$ cat config.mk
export PLATFORM = asap7
export DESIGN_NAME = capi_get_sched
export DESIGN_NICKNAME = d
export VERILOG_FILES = /design/src/rtl/capi_get_sched_pkg.sv /design/src/rtl/capi_rr_arb.sv /design/src/rtl/capi_get_sched.sv
export SDC_FILE = /design/constraint.sdc
export NUM_CORES = 1
export LEC_CHECK = 0
export ABC_CLOCK_PERIOD_IN_PS = 1310
export BUFFER_PORTS_ARGS = -buffer_cell BUFx4_ASAP7_75t_R
export CAP_MARGIN = 0
export CORE_ASPECT_RATIO = 1.25
export CORE_MARGIN = 2
export CORE_UTILIZATION = 57
export CORNER = WC
export DETAILED_ROUTE_END_ITERATION = 10
export GPL_TIMING_DRIVEN = 0
export PLACE_DENSITY_LB_ADDON = 0.1
export SLEW_MARGIN = 10
export SYNTH_ARGS = -nofsm -noshare
export SYNTH_HDL_FRONTEND = slang
export SYNTH_HIERARCHICAL = 1
export SYNTH_MINIMUM_KEEP_SIZE = 0
export SYNTH_SLANG_ARGS = --single-unit
$ cat constraint.sdc
# times in ps, capacitances in fF
create_clock -name clk -period 1310 [get_ports clk]
set_input_delay 196.5 -clock clk [delete_from_list [all_inputs] [get_ports clk]]
set_output_delay 196.5 -clock clk [all_outputs]
set_load 0.5 [all_outputs]
$ cat src/rtl/capi_get_sched_pkg.sv
// Shared constants and types for the get-data read-stream scheduler.
package capi_get_sched_pkg;

    localparam int unsigned LINE_BYTES = 128;
    localparam int unsigned LINE_OFF_W = 7;

    typedef enum logic {
        IDLE = 1'b0,
        XFER = 1'b1
    } state_t;

endpackage

$ cat src/rtl/capi_rr_arb.sv
// Round-robin arbiter: one-hot grant to the first request at or after the
// pointer; the pointer advances to grant+1 whenever a grant is issued.
module capi_rr_arb #(
    parameter int unsigned n_req = 4,
    parameter int unsigned ptr_w = 2
) (
    input  logic             clk,
    input  logic             reset,
    input  logic [n_req-1:0] i_req,
    input  logic             i_en,
    output logic [n_req-1:0] o_gnt,
    output logic             o_gnt_v,
    output logic [ptr_w-1:0] o_gnt_idx
);

    logic [ptr_w-1:0] r_ptr;
    logic             w_found;
    logic [ptr_w-1:0] w_idx;
    int unsigned      w_k;

    // Scan from the pointer, wrapping at n_req, and keep the first hit.
    always_comb begin
        w_found = 1'b0;
        w_idx   = '0;
        w_k     = 0;
        for (int unsigned i = 0; i < n_req; i++) begin
            w_k = 32'(r_ptr) + i;
            if (w_k >= n_req) begin
                w_k = w_k - n_req;
            end
            if (!w_found && i_req[ptr_w'(w_k)]) begin
                w_found = 1'b1;
                w_idx   = ptr_w'(w_k);
            end
        end
    end

    // Grant is only visible while the scheduler allows it.
    always_comb begin
        o_gnt = '0;
        if (w_found && i_en) begin
            o_gnt[w_idx] = 1'b1;
        end
    end

    assign o_gnt_v   = w_found & i_en;
    assign o_gnt_idx = w_idx;

    // Pointer moves past the granted stream.
    always_ff @(posedge clk or negedge reset) begin
        if (!reset) begin
            r_ptr <= '0;
        end else if (o_gnt_v) begin
            r_ptr <= (w_idx == ptr_w'(n_req - 1)) ? '0 : w_idx + ptr_w'(1);
        end
    end

endmodule

$ cat src/rtl/capi_get_sched.sv
// Read-stream scheduler: grants one requester at a time, splits its (ea, len)
// into 128-byte line reads and pairs each consumed get-data tag with one
// command, driving per-tag byte trims and the end-of-stream flag.
// Vector ports carry stream 0 in the MSBs (i_req_v/i_req_r bit n_req-1).
module capi_get_sched
    import capi_get_sched_pkg::*;
#(
    parameter int unsigned n_req         = 4,
    parameter int unsigned sid_width     = 2,
    parameter int unsigned ea_width      = 64,
    parameter int unsigned len_width     = 16,
    parameter int unsigned lcl_tag_width = 4
) (
    input  logic                           clk,
    input  logic                           reset,
    input  logic [n_req-1:0]               i_req_v,
    output logic [n_req-1:0]               i_req_r,
    input  logic [n_req*ea_width-1:0]      i_req_ea,
    input  logic [n_req*len_width-1:0]     i_req_len,
    input  logic                           i_tag_v,
    output logic                           o_tag_r,
    input  logic [lcl_tag_width-1:0]       i_tag_d,
    output logic                           o_tag_e,
    output logic [LINE_OFF_W-1:0]          o_tag_ea_lsb,
    output logic [LINE_OFF_W-1:0]          o_tag_ea_lsb_nxt,
    output logic                           o_cmd_v,
    input  logic                           i_cmd_r,
    output logic [lcl_tag_width-1:0]       o_cmd_tag,
    output logic [ea_width-1:0]            o_cmd_ea,
    output logic [sid_width-1:0]           o_cmd_sid,
    input  logic                           i_disable,
    output logic                           o_busy
);

    localparam int unsigned LINE_W = ea_width - LINE_OFF_W;

    state_t                   r_state;
    state_t                   w_state_nxt;
    logic [ea_width-1:0]      r_cur;
    logic [ea_width-1:0]      r_end;
    logic [sid_width-1:0]     r_sid;
    logic                     r_cmd_v;
    logic [lcl_tag_width-1:0] r_cmd_tag;
    logic [ea_width-1:0]      r_cmd_ea;
    logic [sid_width-1:0]     r_cmd_sid;

    logic [n_req-1:0]         w_req;
    logic [n_req-1:0]         w_gnt;
    logic                     w_gnt_v;
    logic [sid_width-1:0]     w_gnt_idx;
    logic                     w_gnt_en;
    logic [ea_width-1:0]      w_sel_ea;
    logic [len_width-1:0]     w_sel_len;
    logic                     w_xfer;
    logic [LINE_W-1:0]        w_end_line;
    logic                     w_last;
    logic                     w_tag_act;

    assign w_gnt_en = (r_state == IDLE) && !i_disable;

    capi_rr_arb #(
        .n_req (n_req),
        .ptr_w (sid_width)
    ) u_arb (
        .clk       (clk),
        .reset     (reset),
        .i_req     (w_req),
        .i_en      (w_gnt_en),
        .o_gnt     (w_gnt),
        .o_gnt_v   (w_gnt_v),
        .o_gnt_idx (w_gnt_idx)
    );

    // Map MSB-first stream vectors to the arbiter and select the granted request.
    always_comb begin
        w_req     = '0;
        i_req_r   = '0;
        w_sel_ea  = '0;
        w_sel_len = '0;
        for (int unsigned k = 0; k < n_req; k++) begin
            w_req[k]             = i_req_v[n_req-1-k];
            i_req_r[n_req-1-k]   = w_gnt[k];
            if (w_gnt_idx == sid_width'(k)) begin
                w_sel_ea  = i_req_ea[(n_req-1-k)*ea_width +: ea_width];
                w_sel_len = i_req_len[(n_req-1-k)*len_width +: len_width];
            end
        end
    end

    // Line holding byte end-1: end's line, minus one when end is line-aligned.
    assign w_end_line = r_end[ea_width-1:LINE_OFF_W]
                      - LINE_W'(r_end[LINE_OFF_W-1:0] == '0);

    assign w_xfer           = (r_state == XFER);
    assign w_last           = w_xfer && (r_cur[ea_width-1:LINE_OFF_W] == w_end_line);
    assign o_tag_r          = w_xfer && (!r_cmd_v || i_cmd_r);
    assign w_tag_act        = i_tag_v && o_tag_r;
    assign o_tag_e          = w_last;
    assign o_tag_ea_lsb     = w_xfer ? r_cur[LINE_OFF_W-1:0] : '0;
    assign o_tag_ea_lsb_nxt = w_last ? r_end[LINE_OFF_W-1:0] : '0;

    assign o_cmd_v   = r_cmd_v;
    assign o_cmd_tag = r_cmd_tag;
    assign o_cmd_ea  = r_cmd_ea;
    assign o_cmd_sid = r_cmd_sid;
    assign o_busy    = w_xfer || r_cmd_v;

    // State register.
    always_ff @(posedge clk or negedge reset) begin
        if (!reset) begin
            r_state <= IDLE;
        end else begin
            r_state <= w_state_nxt;
        end
    end

    // Next state: zero-length grants are dropped; the last tag ends the stream.
    always_comb begin
        w_state_nxt = r_state;
        case (r_state)
            IDLE: begin
                if (w_gnt_v && (w_sel_len != '0)) begin
                    w_state_nxt = XFER;
                end
            end
            XFER: begin
                if (w_tag_act && w_last) begin
                    w_state_nxt = IDLE;
                end
            end
            default: w_state_nxt = IDLE;
        endcase
    end

    // Stream window: latched on grant, cursor walks line by line on each tag.
    always_ff @(posedge clk or negedge reset) begin
        if (!reset) begin
            r_cur <= '0;
            r_end <= '0;
            r_sid <= '0;
        end else if (w_gnt_v) begin
            r_cur <= w_sel_ea;
            r_end <= w_sel_ea + ea_width'(w_sel_len);
            r_sid <= w_gnt_idx;
        end else if (w_tag_act) begin
            r_cur <= {r_cur[ea_width-1:LINE_OFF_W] + LINE_W'(1), {LINE_OFF_W{1'b0}}};
        end
    end

    // Command register: loaded per consumed tag, cleared when accepted.
    always_ff @(posedge clk or negedge reset) begin
        if (!reset) begin
            r_cmd_v   <= 1'b0;
            r_cmd_tag <= '0;
            r_cmd_ea  <= '0;
            r_cmd_sid <= '0;
        end else if (w_tag_act) begin
            r_cmd_v   <= 1'b1;
            r_cmd_tag <= i_tag_d;
            r_cmd_ea  <= {r_cur[ea_width-1:LINE_OFF_W], {LINE_OFF_W{1'b0}}};
            r_cmd_sid <= r_sid;
        end else if (i_cmd_r) begin
            r_cmd_v   <= 1'b0;
        end
    end

endmodule

* Word level (Yosys, flattened, before mapping)
Index checks and enable logic that the tools add are counted.
** Storage, ports and cells
- Memories :: 0
- Logic and storage cells :: 100
- Output and inout bits :: 92
- Bits in read-only memories :: 0
- Bits in writable memories :: 0
- Flip-flop bits (word level) :: 197
- Bits in latches :: 0
** Cells by class
- Multipliers :: 0
- Reductions and logical operators :: 23
- Order comparisons :: 10
- Mux-type cells :: 41
- Shift-type cells :: 0
- Eq/ne operators :: 4
- Div/mod/pow operators :: 0
- Bitwise gates (word level) :: 2
- Add/subtract/negate cells :: 11
** Operator list (count)
- 2-to-1 mux 64 bit :: 6
- adder 64 x 16 -> 64 bit :: 1
- 2-to-1 mux 16 bit :: 4
- adder 57 x 1 -> 57 bit, second input constant :: 1
- == test 57 bit :: 1
- subtractor 57 x 1 -> 57 bit :: 1
- 2-to-1 mux 2 bit :: 9
- nonzero test 16 bit :: 1
- < comparator 2 x 3 -> 1 bit, second input constant :: 5
- 2-to-1 mux 7 bit :: 2
- 2-to-1 mux 1 bit :: 13
- logical AND 1 bit :: 11
- greater-or-equal comparator 3 bit, second input constant :: 3
- binary-select mux 1 bit (select 2 bit) :: 4
- subtractor 2 x 1 -> 2 bit, second input constant :: 4
- zero test 7 bit :: 1
- adder 2 x 2 -> 3 bit, second input constant :: 2
- zero test 1 bit :: 5
- == test 2 bit, second input constant :: 2
- 2-to-1 mux 4 bit :: 1
- nonzero test 2 bit :: 2
- adder 2 x 1 -> 3 bit, second input constant :: 1
- greater-or-equal comparator 2 x 3 -> 1 bit, second input constant :: 1
- adder 2 x 1 -> 2 bit, second input constant :: 1
- 8 further kinds :: 9

* Logic depth before layout (Yosys ltp)
- Word-level depth :: 23
- Gate-level depth with buffers :: 20
- Mapped depth without buffers :: 15

* Cells and area by module
The synthesis kept the hierarchy.
** By module, submodules not included
- capi_get_sched :: instances 1, cells an instance 2047, area an instance 267.980 µm², seq. area each 73.921 µm²
- capi_rr_arb :: instances 1, cells an instance 29, area an instance 3.383 µm², seq. area each 0.758 µm²

* Worst setup path after synthesis
Ideal clock, no wire load.
- Kind :: input to register
- From :: in i_req_v[2]
- To :: reg r_end[38]
- Path slack :: 290.0 ps
- Setup time :: 34.1 ps
- Cell stages on the path :: 19
- Data arrival time :: 985.9 ps
- Required time :: 1275.9 ps
- Cell sequence :: INVx3 OA211x2 OA22x2 BUFx6f BUFx6f BUFx3 OA211x2 OR4x1 BUFx2 FAx1 INVx1 OA211x2 OA31x2 AO31x2 OA22x2 BUFx2 OR4x1 XOR2x2 OA21x2
** Between the ends
- Word-level cells in the longest chain between the ends :: 18
** RTL lines
- start: declaration :: RTL line capi_get_sched.sv:16 : input logic [n_req-1:0] i_req_v,
- binary-select mux 1 bit (select 2 bit) :: RTL line capi_rr_arb.sv:31 : if (!w_found && i_req[ptr_w'(w_k)]) begin
- 2-to-1 mux 1 bit (not written as such) :: RTL line capi_rr_arb.sv:31
- 2-to-1 mux 1 bit :: RTL line capi_rr_arb.sv:31
- zero test 1 bit :: RTL line capi_rr_arb.sv:31
- logical AND 1 bit :: RTL line capi_rr_arb.sv:31
- 2-to-1 mux 1 bit :: RTL line capi_rr_arb.sv:31
- zero test 1 bit :: RTL line capi_rr_arb.sv:31
- logical AND 1 bit :: RTL line capi_rr_arb.sv:31
- 2-to-1 mux 1 bit :: RTL line capi_rr_arb.sv:31
- zero test 1 bit :: RTL line capi_rr_arb.sv:31
- logical AND 1 bit :: RTL line capi_rr_arb.sv:31
- 2-to-1 mux 2 bit (*) :: RTL line capi_rr_arb.sv:31
- via w_gnt_idx[1] :: RTL line capi_get_sched.sv:50 : logic [sid_width-1:0] w_gnt_idx;
- zero test 2 bit :: RTL line capi_get_sched.sv:83 : if (w_gnt_idx == sid_width'(k)) begin
- 2-to-1 mux 64 bit or 2-to-1 mux 16 bit (tied branches) (4 in a row) :: RTL line capi_get_sched.sv:83
- adder 64 x 16 -> 64 bit (*) :: RTL line capi_get_sched.sv:143 : r_end <= w_sel_ea + ea_width'(w_sel_len);
- end signal: assignment :: RTL line capi_get_sched.sv:143
- end: declaration :: RTL line capi_get_sched.sv:40 : logic [ea_width-1:0] r_end;
The timed path passes the listed nets; every way through them passes the cells marked *. The select of a mux whose other input is x is not followed.
A chain may end at the register's enable or synchronous reset.

* Final worst setup path
- From :: reg r_end[4]
- To :: out o_tag_ea_lsb_nxt[6]
** Between the ends
- Word-level cells in the longest chain between the ends :: 5
** RTL lines
- zero test 7 bit :: RTL line capi_get_sched.sv:92 : - LINE_W'(r_end[LINE_OFF_W-1:0] == '0);
- subtractor 57 x 1 -> 57 bit :: RTL line capi_get_sched.sv:92
- == test 57 bit :: RTL line capi_get_sched.sv:95 : assign w_last = w_xfer && (r_cur[ea_width-1:LINE_OFF_W] == w_end_line);
- logical AND 1 bit :: RTL line capi_get_sched.sv:95
- 2-to-1 mux 7 bit :: RTL line capi_get_sched.sv:100 : assign o_tag_ea_lsb_nxt = w_last ? r_end[LINE_OFF_W-1:0] : '0;
- end: declaration :: RTL line capi_get_sched.sv:25 : output logic [LINE_OFF_W-1:0] o_tag_ea_lsb_nxt,
No other way between the ends.

==> flow_summary.json <==
{
  "outcome": "finished, final reports clean",
  "cts_buffers": 17,
  "wl_per_cell_um": 2.99,
  "ir_worst_vdd_mv": 1.37,
  "dp_hpwl_um": 7550,
  "grt_overflow": 0,
  "end_kind": "output pin",
  "cp_data_arrival_time_ps": 1020,
  "combPwrFrac_pct": 65.4,
  "synth_cell_types": 47,
  "cts-root-buf": "BUFx8",
  "slew_headroom_pct": 53.9,
  "p_sw_uw": 536,
  "ys_ff_latch": 197,
  "seq_area_frac_synth_pct": 27.5,
  "place_congestion": 0.650,
  "rows": 89,
  "grt_max_degree": 81,
  "worst_setup_path_start_kind": "flip-flop",
  "port_buffers": 416,
  "setup_viol": 0,
  "tightestPinTransition_ps": 148,
  "grt_pass1_vias": 20600,
  "clockPowerShare_pct": 10.7,
  "rr_worst_depth": 14,
  "fillers": 2553,
  "leakage_uw": 3.46,
  "clockBufferDepth": 2,
  "clk_pin_slew_ps": 23,
  "clock_latency_ps": 117,
  "cts_hold_buf": 0,
  "cp_num_buf_inv": 3,
  "slowest_delay_ps": 106,
  "cts.sinks": 197,
  "cp_top_family": "simple AND/OR/NAND/NOR gates",
  "final_cell_count_no_fill": 2905,
  "ant_nets": 0,
  "fin_crit_sh_pct": 92.8,
  "ios": 425,
  "final_cell_mix": "416 x BUFx4, 246 x NAND2x1, 197 x DFFASRHQNx1, 197 x TIEHIx1, 174 x INVx1",
  "drc_errors": 0,
  "p_int_uw": 768,
  "drv_slew": 0,
  "finalSetupTns_ps": 0,
  "die_height_um": 28.4,
  "post_cts_resize_count": 0,
  "worst_hold_path_type": "in -> async",
  "cts_tree": "done",
  "htree_levels": 4,
  "rsz0062_at_grt": "false",
  "firstDrtPassIters": 5,
  "drt_iter0_drc": 592,
  "die_area_um2": 668,
  "netSwitchingFraction_pct": 41.0,
  "viasPerCell": 7.89,
  "coreArea_um2": 467,
  "fin_worst_skew_ps": 9.23,
  "n_antenna_cell": 0,
  "slowest_stage": "DFFASRHQNx1",
  "cp.required_ps": 1114,
  "place_inst": 2873,
  "routed_wl_um": 8690,
  "path_depth": 13,
  "syn-instance-count": 2076,
  "max_cap_violations": 0,
  "synth_area_um2": 271,
  "critPathMaxFanout": 10,
  "drive_gt1_share_pct": 46.9,
  "crit_chain": "AND4x1, BUFx2, AND4x1, XNOR2x2, OR4x1, OR5x1, OR5x1, OR5x1, OR4x1, OR4x1, BUFx3, NOR2x1, BUFx4",
  "nNetsFinal": 3048,
  "syn_to_final_growth_pct": 24.4,
  "fmax_mhz": 822,
  "grt_usage_pct": 15.1,
  "fin_crit_ps": 1216,
  "die_w_um": 23.5,
  "cellPowerDensity_nw_per_um2": 3870,
  "mostFrequentLayoutCell": "BUFx4",
  "p_seq_share_pct": 23.9,
  "cts_setup_buffers": 0,
  "grt_pass1_wl_um": 12500,
  "syn_area_per_cell_um2": 0.131,
  "yosys_warnings": 33,
  "vias": 22900,
  "initial_core_util_pct": 58.1,
  "hold_violations": 0,
  "critPathKind": "reg -> out"
}
## stage by stage
stage               setup slack [ps]  area [µm²]  total power (µW)  hold WS, ps  util, %
finish                          93.9         338              1310         76.4     72.3
floorplan                        290         280               981         86.3        -
CTS                             99.3         338              1300         76.2     72.3
detailed placement               133         329              1160         94.8     70.4
global route                    76.1         338              1350         72.6     72.3
global placement                 140         328              1150         94.9     70.2
## cell usage after synthesis, drive strengths merged
cell	count	area share (%)
OA31	5	0.40
OR3	69	2.2
NAND3	3	0.18
AO211	71	6.1
AO22	7	0.34
OR4	82	3.1
OA21	144	5.4
XNOR2	104	6.1
AND2	119	3.8
OA211	89	3.8
XOR2	55	3.3
NAND2	246	7.9
AO21	85	2.7
AND3	37	1.2
AOI21	51	2.2
AOI22	8	0.43
OAI22	7	0.38
OA22	4	0.21
NOR3	6	0.35
AND4	35	1.3
OR5	33	1.4
BUF	152	4.2
MAJ	10	0.48
AOI211	46	3.0
TIEHI	2	0.032
AOI221	2	0.15
OR2	69	2.2
INV	176	2.9
AO32	5	0.21
TIELO	1	0.016
DFFASRHQN	197	28
OAI21	59	2.5
AO221	11	0.60
FA	1	0.075
AO31	1	0.086
AND5	18	0.90
NOR2	66	2.1
## per-layer routing
metal	wire (µm)	part of all wire (%)	track usage, %
M7	6	0.069	0.101
M6	3	0.035	0
M5	421	4.8	4.73
M4	1570	18	8.77
M3	4030	46	30.1
M2	2660	31	30.7
## kinds of logic after synthesis
kind of cell	Yosys count	share of synthesized area (%)
fa+ha+maj	11	0.559
other cells	3	0.0484
buf+inv	328	7.08
flops	197	27.5
compound gates	595	28.6
simple gates	783	26.8
xor+xnor	159	9.40
## area by class of cell
type                    count  area [µm²]  area share [%]
inverters                 176        7.74            2.29
repair buffers            418        43.4            12.9
clock inverters            15        3.47            1.03
well taps                 178        5.19            1.54
flip-flops and latches    197        74.7            22.1
multi-input cells        1548         177            52.5
tie cells                 204        8.92            2.64
plain buffers             152        11.5            3.39
clock buffers              17        5.31            1.57
## power by group through the flow
| stage | combinational, µW | sequential, µW | clock, µW |
|---|---|---|---|
| after floorplan | 683 | 299 | 0 |
| after global placement | 836 | 311 | 0 |
| after detailed placement | 846 | 313 | 0 |
| after CTS | 848 | 310 | 141 |
| after global routing | 884 | 316 | 145 |
| final | 855 | 312 | 140 |
## path summary, 6_finish.rpt
path                                     start                  end  slack, ps
worst max register to register  u_arb/r_ptr[0]            r_end[63]        230
worst min-delay path                     reset         o_cmd_ea[36]         76
worst min register to register        r_end[4]             r_end[4]         95
worst max-delay path                  r_end[4]  o_tag_ea_lsb_nxt[6]         94
max in group asynchronous                reset       u_arb/r_ptr[0]       1080
min in group clk                      r_end[4]             r_end[4]         95
## sequential cells by signal, indices dropped and copies added (netlist names)
register / count
r_end: 64
r_cur: 64
u_arb/r_ptr: 2
r_state: 1
r_sid: 2
o_cmd_v: 1
o_cmd_sid: 2
o_cmd_ea: 57
o_cmd_tag: 4
(Power assumes the default switching activity.)
